<file path="src/rtl/ddr_arb_pkg.sv">
// Shared types and constants for the DDR request arbiter.
package ddr_arb_pkg;

  localparam int unsigned ADDR_W_DEF = 27;
  localparam int unsigned DATA_W_DEF = 128;
  localparam int unsigned CNT_W      = 32;
  localparam int unsigned STARVE_W   = 8;

  typedef enum logic [1:0] {
    GNT_NONE = 2'd0,
    GNT_WR   = 2'd1,
    GNT_RD   = 2'd2
  } gnt_e;

endpackage

</file>
<file path="src/rtl/ddr_req_slot.sv">
// One-entry holding register: load wins over clear so accept+issue reloads.
module ddr_req_slot #(
  parameter int unsigned W = 8
) (
  input  logic         clk,
  input  logic         reset,
  input  logic         load,
  input  logic         clear,
  input  logic [W-1:0] din,
  output logic         valid,
  output logic [W-1:0] payload
);

  // Slot state: valid flag plus captured payload.
  always_ff @(posedge clk) begin
    if (reset) begin
      valid   <= 1'b0;
      payload <= '0;
    end else if (load) begin
      valid   <= 1'b1;
      payload <= din;
    end else if (clear) begin
      valid   <= 1'b0;
    end
  end

endmodule

</file>
<file path="src/rtl/ddr_req_arbiter.sv">
// Shares the DDR command path between the write (packer) and read (readback)
// requesters: write priority, bounded read starvation, read-after-write hold.
module ddr_req_arbiter
  import ddr_arb_pkg::*;
#(
  parameter int unsigned ADDR_W       = ADDR_W_DEF,
  parameter int unsigned DATA_W       = DATA_W_DEF,
  parameter int unsigned WR_BURST_MAX = 8
) (
  input  logic                clk,
  input  logic                reset,
  input  logic                wr_req_in,
  input  logic [ADDR_W-1:0]   wr_adx_in,
  input  logic [DATA_W-1:0]   wr_data_in,
  output logic                wr_allowed_out,
  input  logic                rd_req_in,
  input  logic [ADDR_W-1:0]   rd_adx_in,
  output logic                rd_allowed_out,
  output logic                mem_write_req,
  output logic [ADDR_W-1:0]   mem_wr_adx,
  output logic [DATA_W-1:0]   mem_wr_data,
  input  logic                mem_write_allowed,
  output logic                mem_read_req,
  output logic [ADDR_W-1:0]   mem_rd_adx,
  input  logic                mem_read_allowed,
  input  logic                mem_writes_pending,
  input  logic                mem_reads_pending,
  output logic                idle,
  output logic [CNT_W-1:0]    wr_count,
  output logic [CNT_W-1:0]    rd_count,
  output logic [STARVE_W-1:0] starve_count
);

  localparam int unsigned WR_PAY_W = ADDR_W + DATA_W;
  localparam logic [STARVE_W-1:0] STARVE_MAX = STARVE_W'(WR_BURST_MAX);

  logic                wr_valid;
  logic                rd_valid;
  logic [WR_PAY_W-1:0] wr_payload;
  logic [ADDR_W-1:0]   rd_payload;
  logic                wr_accept;
  logic                rd_accept;
  logic                wr_issue;
  logic                rd_issue;
  logic                wr_elig;
  logic                rd_elig;
  gnt_e                gnt;

  ddr_req_slot #(.W(WR_PAY_W)) u_wr_slot (
    .clk     (clk),
    .reset   (reset),
    .load    (wr_accept),
    .clear   (wr_issue),
    .din     ({wr_adx_in, wr_data_in}),
    .valid   (wr_valid),
    .payload (wr_payload)
  );

  ddr_req_slot #(.W(ADDR_W)) u_rd_slot (
    .clk     (clk),
    .reset   (reset),
    .load    (rd_accept),
    .clear   (rd_issue),
    .din     (rd_adx_in),
    .valid   (rd_valid),
    .payload (rd_payload)
  );

  assign mem_wr_adx  = wr_payload[WR_PAY_W-1:DATA_W];
  assign mem_wr_data = wr_payload[DATA_W-1:0];
  assign mem_rd_adx  = rd_payload;

  // Eligibility; a read to the address of a held write waits for that write.
  assign wr_elig = wr_valid & mem_write_allowed;
  assign rd_elig = rd_valid & mem_read_allowed & ~(wr_valid && (mem_wr_adx == rd_payload));

  // Grant: write first unless the waiting read has hit its starvation bound.
  always_comb begin
    gnt = GNT_NONE;
    if (!reset) begin
      if (wr_elig && rd_elig) begin
        gnt = (starve_count == STARVE_MAX) ? GNT_RD : GNT_WR;
      end else if (wr_elig) begin
        gnt = GNT_WR;
      end else if (rd_elig) begin
        gnt = GNT_RD;
      end
    end
  end

  assign wr_issue      = (gnt == GNT_WR);
  assign rd_issue      = (gnt == GNT_RD);
  assign mem_write_req = wr_issue;
  assign mem_read_req  = rd_issue;

  // Slot frees in the same cycle it issues, giving one command per cycle per port.
  assign wr_allowed_out = ~wr_valid | wr_issue;
  assign rd_allowed_out = ~rd_valid | rd_issue;
  assign wr_accept      = wr_req_in & wr_allowed_out & ~reset;
  assign rd_accept      = rd_req_in & rd_allowed_out & ~reset;

  assign idle = ~wr_valid & ~rd_valid & ~mem_writes_pending & ~mem_reads_pending;

  // Write streak counter while a read waits; saturates at the burst bound.
  always_ff @(posedge clk) begin
    if (reset) begin
      starve_count <= '0;
    end else if (rd_issue || !rd_valid) begin
      starve_count <= '0;
    end else if (wr_issue && (starve_count != STARVE_MAX)) begin
      starve_count <= starve_count + STARVE_W'(1);
    end
  end

  // Issued-command counters, free-running with wrap.
  always_ff @(posedge clk) begin
    if (reset) begin
      wr_count <= '0;
      rd_count <= '0;
    end else begin
      if (wr_issue) wr_count <= wr_count + CNT_W'(1);
      if (rd_issue) rd_count <= rd_count + CNT_W'(1);
    end
  end

endmodule
</file>
<file path="config.mk">
export PLATFORM = asap7
export DESIGN_NAME = ddr_req_arbiter
export DESIGN_NICKNAME = d
export VERILOG_FILES = /design/src/rtl/ddr_arb_pkg.sv /design/src/rtl/ddr_req_slot.sv /design/src/rtl/ddr_req_arbiter.sv
export SDC_FILE = /design/constraint.sdc
export NUM_CORES = 1
export LEC_CHECK = 0
export ABC_AREA = 0
export BUFFER_PORTS_ARGS = -buffer_cell BUFx2_ASAP7_75t_R
export CAP_MARGIN = 40
export CORE_ASPECT_RATIO = 1.5
export CORE_MARGIN = 1.2
export CORE_UTILIZATION = 50
export CORNER = BC
export DETAILED_ROUTE_END_ITERATION = 6
export PLACE_DENSITY = 0.8
export SLEW_MARGIN = 20
export SYNTH_ARGS = -nofsm -noshare
export SYNTH_HDL_FRONTEND = slang
export SYNTH_SLANG_ARGS = --single-unit
</file>
<file path="constraint.sdc">
# times in ps, capacitances in fF
create_clock -name clk -period 430 [get_ports clk]
set_clock_uncertainty 15 [all_clocks]
set_input_delay 64.5 -clock clk [delete_from_list [all_inputs] [get_ports clk]]
set_output_delay 64.5 -clock clk [all_outputs]
set_load 2 [all_outputs]
</file>
==> results.md, run 1 <==
* Remaining antenna violation count after routing at 0
* Placement Setup Slack at 83.7 ps
* Most frequent cells in the layout: 475 x BUFx2, 263 x INVx1, 256 x DFFHQNx1, 166 x NAND2x1, 165 x OA211x2
* Placed Cells at 1,816
* GPL Wtd Cong at 0.568
* Unrepaired setup endpoints after global routing: false
* Power density over the cells at 9970 nW/um2
* Die ar. at 421 um2
* Wl on M2 at 1510 um
* WP data arrival at 331 ps
* Ys flop type: DFFHQNx1
* Asr flop ratio synth at 0
* Worst-Skew Late Latency at 65 ps
* Synth Cell Area at 163 um2
* Min cycle time layout at 411 ps
* Max Fclk at 2430 MHz
* Count of cell types in the netlist at 32
* Avg Synthesized Cell Area at 0.129 um2
* Clock network fraction of design power at 0.314
* Max-slew violations at 0
* Die Width at 17.2 um
* Synthesized net count at 1,460
* Total core area at 321 um2
* Layout Cells excl Fill at 1,865
* M4 wire length at 650 um
* WP data required at 351 ps
* CP Max Fanout at 11
* Period utilization at 0.955
* Startpoint types: flip-flop
* Worst Setup End Kind: output pin
* Port bufs at 448
* Initial Util at 0.508
* Die Y at 24.5 um
* Post-route setup TNS at 0 ps
* Combinational share of power at 0.186
* Clock sink count at 256
* Pin count of the biggest net entering global routing at 111
* Setup violations, final at 0
* Share of cells above drive strength 1 at 0.470
* First-pass GRT wire length at 6530 um
* Cells after synthesis at 1,270
* CTS tree: built
* Slowest Stage Delay on Critical Path at 48 ps
* Yosys warning count at 1
* Setup ws final at 19.2 ps
* Overall routed net length at 4350 um
* CTS buffer count at 14
* NetSw at 0.545 mW
* Slew headroom at 0.351
* Status: finished, final reports clean
* Vias in the first global route at 11.7k
* I/O pins at 449
* Synthesis-stage register bit count at 256
* Max_cap viols at 0
* Worst path slowest cell: AO21x1
* Worst-case clock buffer depth at 3
* Area added between synthesis and finish at 25.2%
* Detailed placement HPWL at 3400 um
* Leak at 124 nW
* Crit-path cells: XOR2x2 -> OR4x1 -> OR5x1 -> NOR3x1 -> NAND3x1 -> AO21x1 -> NAND2x1 -> BUFx2
* Sw frac at 0.268
* Antenna cell count at 0
* DR vias/cell at 6.80
* Internal power at 1.49 mW
* M3 wire length at 1920 um
* FP Rows at 81
* Register share of total power at 0.499
* HP Class: in -> reg
* Clock transition at path regs at 13 ps
* Hold Fails Final Rpt at 0
* H-tree depth at 1
* Drt drc at 0
* DR WL/cell at 2.33 um
* # Post-CTS Setup Buffers at 0
* Worst slew pin tran at 208 ps
* Initial DRC count at 280
* Total Routing Usage GR at 0.119
* Nets at 1,887
* Most common cell after layout, fill and taps aside: BUFx2
* Critical path class: reg -> out
* Sequential area share after synthesis at 0.457
* Worst VDD drop at 4.46 mV
* DR vias at 12.7k
* Grt total ovfl at 0
* CTS root buffer: BUFx8
* First-pass DRT Iterations at 4
==> metal layers <==
layer	vias up	global-route usage	share of wire
M3	935	0.224	0.44
M7	-	0	0
M1	4972	-	-
M2	6550	0.254	0.35
M4	221	0.0633	0.15
M6	0	0	0
M5	6	0.0440	0.059
==> path summary, 6_finish.rpt <==
check             slack, ps  cells past startpoint                   from                endpoint
setup / recovery         19                      8  u_rd_slot.payload[18]          wr_allowed_out
hold / removal            3                      2          rd_adx_in[20]   u_rd_slot.payload[20]
setup reg to reg         78                      9  u_rd_slot.payload[18]  u_wr_slot.payload[134]
hold reg to reg          25                      1            wr_count[9]             wr_count[9]
==> registers in the layout, indices dropped and copies added (netlist names) <==
register and count:
wr_count 32, u_rd_slot.valid 1, starve_count 8, u_rd_slot.payload 27, u_wr_slot.payload 155, rd_count 32, u_wr_slot.valid 1
==> cell type report <==
type                    count  area (um2)
well taps                 162        4.72
inverters                 264        11.6
repair buffers            489        36.4
fillers                  1653         117
multi-input cells         672        71.3
clock buffers              19        4.96
flip-flops and latches    256        74.6
clock inverters             3       0.714
==> power groups by stage <==
stage | logic [mW] | registers [mW] | clock network, mW
floorplan | 0.247 | 1.04 | 0
global placement | 0.368 | 1.04 | 0
detailed placement | 0.370 | 1.05 | 0
CTS | 0.377 | 1.02 | 0.643
global route | 0.396 | 1.02 | 0.665
finish | 0.379 | 1.02 | 0.640
==> worst max-delay path, delay by kind of cell, from the launching register on <==
family / cells / cell delay, ps
and+or+nand+nor: 5 / 127
AOI/OAI and AO/OA: 1 / 48
xor gates and xnor gates: 1 / 24
buffers and inverters: 1 / 20
DFF: 1 / 46
==> through the flow <==
step	hold WS [ps]	total power [mW]	instance area [um2]	util
floorplan	22.0	1.29	163	-
global placement	23.2	1.41	196	0.612
detailed placement	24.1	1.42	197	0.613
CTS	0.0356	2.04	204	0.634
global route	0.406	2.08	204	0.636
finish	3.24	2.04	204	0.636
==> logic make-up after synthesis <==
family / Yosys count / share of synthesized area
buffers and inverters: 342 / 0.106
AO/OA/AOI/OAI: 297 / 0.210
XOR/XNOR: 42 / 0.0413
flip-flops: 256 / 0.457
AND/OR/NAND/NOR: 333 / 0.186
==> cells in the mapped netlist, types with 6 or more instances <==
library cell | count | area, um2
OR5x1 | 9 | 1.05
INVx1 | 264 | 11.5
NOR2x1 | 16 | 1.40
DFFHQNx1 | 256 | 74.6
BUFx2 | 77 | 5.61
AO22x1 | 6 | 0.787
NAND2x1 | 166 | 14.5
OR2x2 | 14 | 1.22
OA211x2 | 165 | 19.2
OA21x2 | 35 | 3.57
AND2x2 | 26 | 2.27
OAI21x1 | 48 | 5.60
XNOR2x2 | 31 | 4.97
OR3x1 | 34 | 2.97
AND3x1 | 28 | 2.45
AOI21x1 | 11 | 1.28
OR4x1 | 27 | 2.76
AO21x1 | 22 | 1.92
XOR2x2 | 11 | 1.76
==> what timing repair did <==
| action | CTS | global route |
|---|---|---|
| resized for setup | 0 | 0 |
| hold endpoints to repair | 18 | 9 |
| setup endpoints to repair | 0 | 0 |
| hold buffers | 18 | 9 |
Note: power is estimated with default switching activity, not from simulation.
==> run 2: changes to the inputs <==
CORE_UTILIZATION = 52   (was 50)
PLACE_DENSITY = 0.83   (was 0.8)
==> run 2 against run 1 <==
Against the previous run:
- global-route usage rose by 0.36 points
- first-iteration DRC count rose by 4.6%
- clock power rose by 3%
- flip-flop and latch count did not move
- combinational power barely moved
- register-to-register slack improved by 4 ps
- sequential share of layout area barely moved
- wire length barely moved
- setup slack got worse by 3.8 ps
- via count rose by 0.55%
- largest power group unchanged
==> results.md, run 2 (synthesized netlist as in run 1, its figures left out) <==
* CTS resizes at 0
* Status: finished, final reports clean
* Min cycle time layout at 415 ps
* Die Y at 24.1 um
* Post-route setup TNS at 0 ps
* Die Width at 16.9 um
* CTS root buffer: BUFx8
* Clock transition at path regs at 16 ps
* Post-CTS Hold Buffers at 17
* Worst Setup End Kind: output pin
* Pin count of the biggest net entering global routing at 87
* Leak at 124 nW
* Total power at 2.06 mW
* Initial Util at 0.531
* Max Fclk at 2410 MHz
* Largest register FFs at 155
* Startpoint types: flip-flop
* Largest Register: u_wr_slot.payload
* Area added between synthesis and finish at 25.3%
* Slew headroom at 0.439
* Port bufs at 448
* Period utilization at 0.964
* Die ar. at 406 um2
* CP Max Fanout at 11
* FP Rows at 79
* Grt total ovfl at 0
* Overall routed net length at 4340 um
* R2R depth at 9
* Hold Fails Final Rpt at 0
* Total core area at 308 um2
* Vias in the first global route at 11.7k
* HP Class: in -> reg
* GPL Wtd Cong at 0.570
* Max-slew violations at 0
* Most frequent cells in the layout: 482 x BUFx2, 263 x INVx1, 256 x DFFHQNx1, 166 x NAND2x1, 165 x OA211x2
* Final Cell Area at 204 um2
* Antenna cell count at 0
* DR vias/cell at 6.82
* Remaining antenna violation count after routing at 0
* Critical path class: reg -> out
* Worst slew pin tran at 179 ps
* I/O pins at 449
* Hold path depth at 3
* CTS buffer count at 14
* Unrepaired setup endpoints after global routing: false
* Share of cells above drive strength 1 at 0.473
* Detailed placement HPWL at 3380 um
* WP data arrival at 335 ps
* Most common cell after layout, fill and taps aside: BUFx2
* Largest regs: u_wr_slot.payload (155), rd_count (32), wr_count (32)
* First-pass DRT Iterations at 4
* Worst-case clock buffer depth at 3
* Power density over the cells at 10,100 nW/um2
* Max_cap viols at 0
* Placed Area at 196 um2
* DR WL/cell at 2.32 um
* Initial DRC count at 293
* Drt drc at 0
* Total Routing Usage GR at 0.122
* First-pass GRT wire length at 6480 um
* Worst-Skew Late Latency at 63 ps
* Setup violations, final at 0
* DR vias at 12.8k
* CTS tree: built
* # Post-CTS Setup Buffers at 0
* Worst VDD drop at 5.67 mV
* WP data required at 351 ps
* Clock sink count at 256
* H-tree depth at 1
* Nets at 1,895
-- run 2: cell types whose count changed in the layout (fill, tap and decap cells not counted), sizes merged --
cell and delta:
BUF +9, CKINVDC -2, INV +1
-- run 2: cell type report --
class | count | area [um2]
clock buffers | 20 | 5.31
multi-input cells | 672 | 71.3
well taps | 158 | 4.61
flip-flops and latches | 256 | 74.6
fillers | 1561 | 103
clock inverters | 2 | 0.204
repair buffers | 497 | 36.8
inverters | 264 | 11.6
-- run 2: per-stage QoR --
stage | worst slack, ps | hold slack (ps) | utilization | cells
after floorplan | 108 | 22.0 | - | 1270
after global placement | 85.8 | 23.2 | 0.639 | 1813
after detailed placement | 82.8 | 23.6 | 0.639 | 1813
after CTS | 13.8 | 0.0129 | 0.661 | 1852
after global routing | 4.45 | 0.127 | 0.665 | 1869
final | 15.4 | 1.77 | 0.665 | 1869
-- run 2: final timing paths --
kind,endpoint,start,slack (ps)
worst max-delay path,wr_allowed_out,u_rd_slot.payload[12],15
worst min-delay path,u_wr_slot.valid,wr_req_in,2
worst max register to register,u_wr_slot.payload[138],u_wr_slot.payload[146],82
worst min register to register,wr_count[9],wr_count[9],24
-- run 2: report_power, final --
part | switching [mW] | total [mW] | internal (mW)
sequential | 0.0497 | 1.02 | 0.967
clock | 0.312 | 0.660 | 0.347
combinational | 0.179 | 0.379 | 0.200
total | 0.541 | 2.06 | 1.51
-- run 2: routing by layer --
layer / global-route usage / routed length, um / vias up
M7: 0 / 0 / -
M6: 0 / 0 / 0
M5: 0.0437 / 266 / 2
M4: 0.0691 / 722 / 226
M3: 0.234 / 1930 / 956
M2: 0.257 / 1420 / 6582
M1: - / - / 4988
-- run 2: critical path, cell delays in order (launching register included) --
cell and delay [ps]:
DFFHQNx1 46, XOR2x2 25, OR4x1 27, OR5x1 36, NOR3x1 17, NAND3x1 25, AO21x1 49, NAND2x1 23
BUFx2 20
==> run 3: changes to the inputs <==
CTS_BUF_LIST = BUFx16f_ASAP7_75t_R   (was unset)
==> run 3 against run 2 <==
Against the previous run:
- core utilization fell by 0.87 points
- critical path type unchanged
- largest power group unchanged
- critical endpoint unchanged
- cell area down 1.3%
- sequential power hardly changed
- count of clock-buffer cells in the layout shrank 5
==> results.md, run 3 (synthesized netlist as in run 1, its figures left out) <==
* First-pass DRT Iterations at 4
* Max Fclk at 2460 MHz
* Critical path class: reg -> out
* Area added between synthesis and finish at 23.6%
* Global route hottest layer: M2
* M4 usage at 0.0703
* Worst hold path startpoint: rd_adx_in[6]
* Setup ws final at 22.9 ps
* # Post-CTS Setup Buffers at 0
* Vias in the first global route at 11.6k
* WP data required at 351 ps
* Min cycle time layout at 407 ps
* Share of cells above drive strength 1 at 0.462
* R2R depth at 9
* Period utilization at 0.947
* CTS resizes at 0
* Port bufs at 448
* Max-slew violations at 0
* Remaining antenna violation count after routing at 0
* Post-route setup TNS at 0 ps
* Most frequent cells in the layout: 448 x BUFx2, 263 x INVx1, 256 x DFFHQNx1, 166 x NAND2x1, 165 x OA211x2
* Family with the most delay on the worst path: simple AND/OR/NAND/NOR gates
* Hold path depth at 2
* Clock transition at path regs at 16 ps
* Drt drc at 0
* Worst VDD drop at 5.64 mV
* Status: finished, final reports clean
* DR vias at 12.5k
* Unrepaired setup endpoints after global routing: false
* GPL Wtd Cong at 0.570
* Filler cell count at 1,582
* Detailed placement HPWL at 3380 um
* I/O pins at 449
* Crit-path cells: XOR2x2 -> OR4x1 -> OR5x1 -> NOR3x1 -> NAND3x1 -> AO21x1 -> NAND2x1 -> BUFx2
* CP bufs+invs at 1
* Worst slew pin tran at 195 ps
* CTS buffer count at 14
* Worst Setup End Kind: output pin
* Largest Register: u_wr_slot.payload
* Die Y at 24.1 um
* Worst path slowest cell: AO21x1
* Initial Util at 0.531
* Die ar. at 406 um2
* Post-CTS Hold Buffers at 0
* Initial DRC count at 283
* Total Routing Usage GR at 0.121
* WP data arrival at 328 ps
* Nets at 1,861
* CTS root buffer: BUFx16f
* Clock sink count at 256
* DR vias/cell at 6.83
* Placement Setup Slack at 82.8 ps
* Leak at 122 nW
* Slew headroom at 0.391
* Placed Area at 196 um2
* Total power at 2.03 mW
* Worst-Skew Late Latency at 55 ps
* Largest register FFs at 155
* Largest regs: u_wr_slot.payload (155), rd_count (32), wr_count (32)
* Total core area at 308 um2
* Die Width at 16.9 um
* CTS tree: built
* WHS Endpoint: u_rd_slot.payload[6]
* DR WL/cell at 2.33 um
* Max_cap viols at 0
* First-pass GRT wire length at 6430 um
* H-tree depth at 1
* M2 Use GR at 0.254
* Final Cell Area at 202 um2
* Grt total ovfl at 0
* Slowest Stage Delay on Critical Path at 49 ps
* Power density over the cells at 10,100 nW/um2
* Most common cell after layout, fill and taps aside: BUFx2
* CP Max Fanout at 11
* Antenna cell count at 0
* Routing usage on M3 at 0.231
* Setup violations, final at 0
* Worst-case clock buffer depth at 3
* FP Rows at 79
* Overall routed net length at 4280 um
* Hold Fails Final Rpt at 0
* Reg2reg start: u_rd_slot.payload[12]
* Pin count of the biggest net entering global routing at 87
* Reg2reg end: u_wr_slot.payload[46]
* Startpoint types: flip-flop
* HP Class: in -> reg
* FF-to-FF setup slack at 76 ps
run 3: layout make-up:
type	count	area (um2)	area share
Clock buffer	15	4.81	0.0238
Inverter	264	11.6	0.0574
Tap cell	158	4.61	0.0228
Timing Repair Buffer	463	34.3	0.170
Clock inverter	7	0.496	0.00246
Multi-Input combinational cell	672	71.3	0.354
Sequential cell	256	74.6	0.370
run 3: worst max-delay path by stage:
stage,startpoint,to,slack [ps],cells after the start
global placement,u_rd_slot.payload[12],wr_allowed_out,86,8
finish,u_rd_slot.payload[12],wr_allowed_out,23,8
global route,u_rd_slot.payload[12],wr_allowed_out,13,8
CTS,u_rd_slot.payload[12],wr_allowed_out,20,8
detailed placement,u_rd_slot.payload[12],wr_allowed_out,83,8
floorplan,wr_count[3],wr_count[23],108,10
run 3: worst register-to-register path, stage delays in order, from the launching register on:
cell	delay, ps
DFFHQNx1	47
XOR2x2	25
OR4x1	27
OR5x1	36
NOR3x1	17
NAND3x1	25
AO31x2	41
BUFx6f	39
NAND2x1	48
OA211x2	22
run 3: where the power goes:
part	switching, mW	internal, mW	leakage, nW
combinational	0.176	0.195	75.7
clock	0.318	0.327	5.22
sequential	0.0495	0.967	41.4
total	0.544	1.49	122
run 3: layer usage:
metal | vias to the layer above | wire length [um]
M5 | 0 | 268
M3 | 891 | 1880
M2 | 6508 | 1400
M7 | - | 0
M4 | 220 | 729
M6 | 0 | 0
M1 | 4920 | -
run 3: metrics by stage:
step                      hold WS [ps]  instances  utilization
after floorplan                   22.0       1270            -
after global placement            23.2       1813        0.639
after detailed placement          23.6       1813        0.639
after CTS                         4.80       1835        0.656
after global routing              5.94       1835        0.656
final                             7.54       1835        0.656
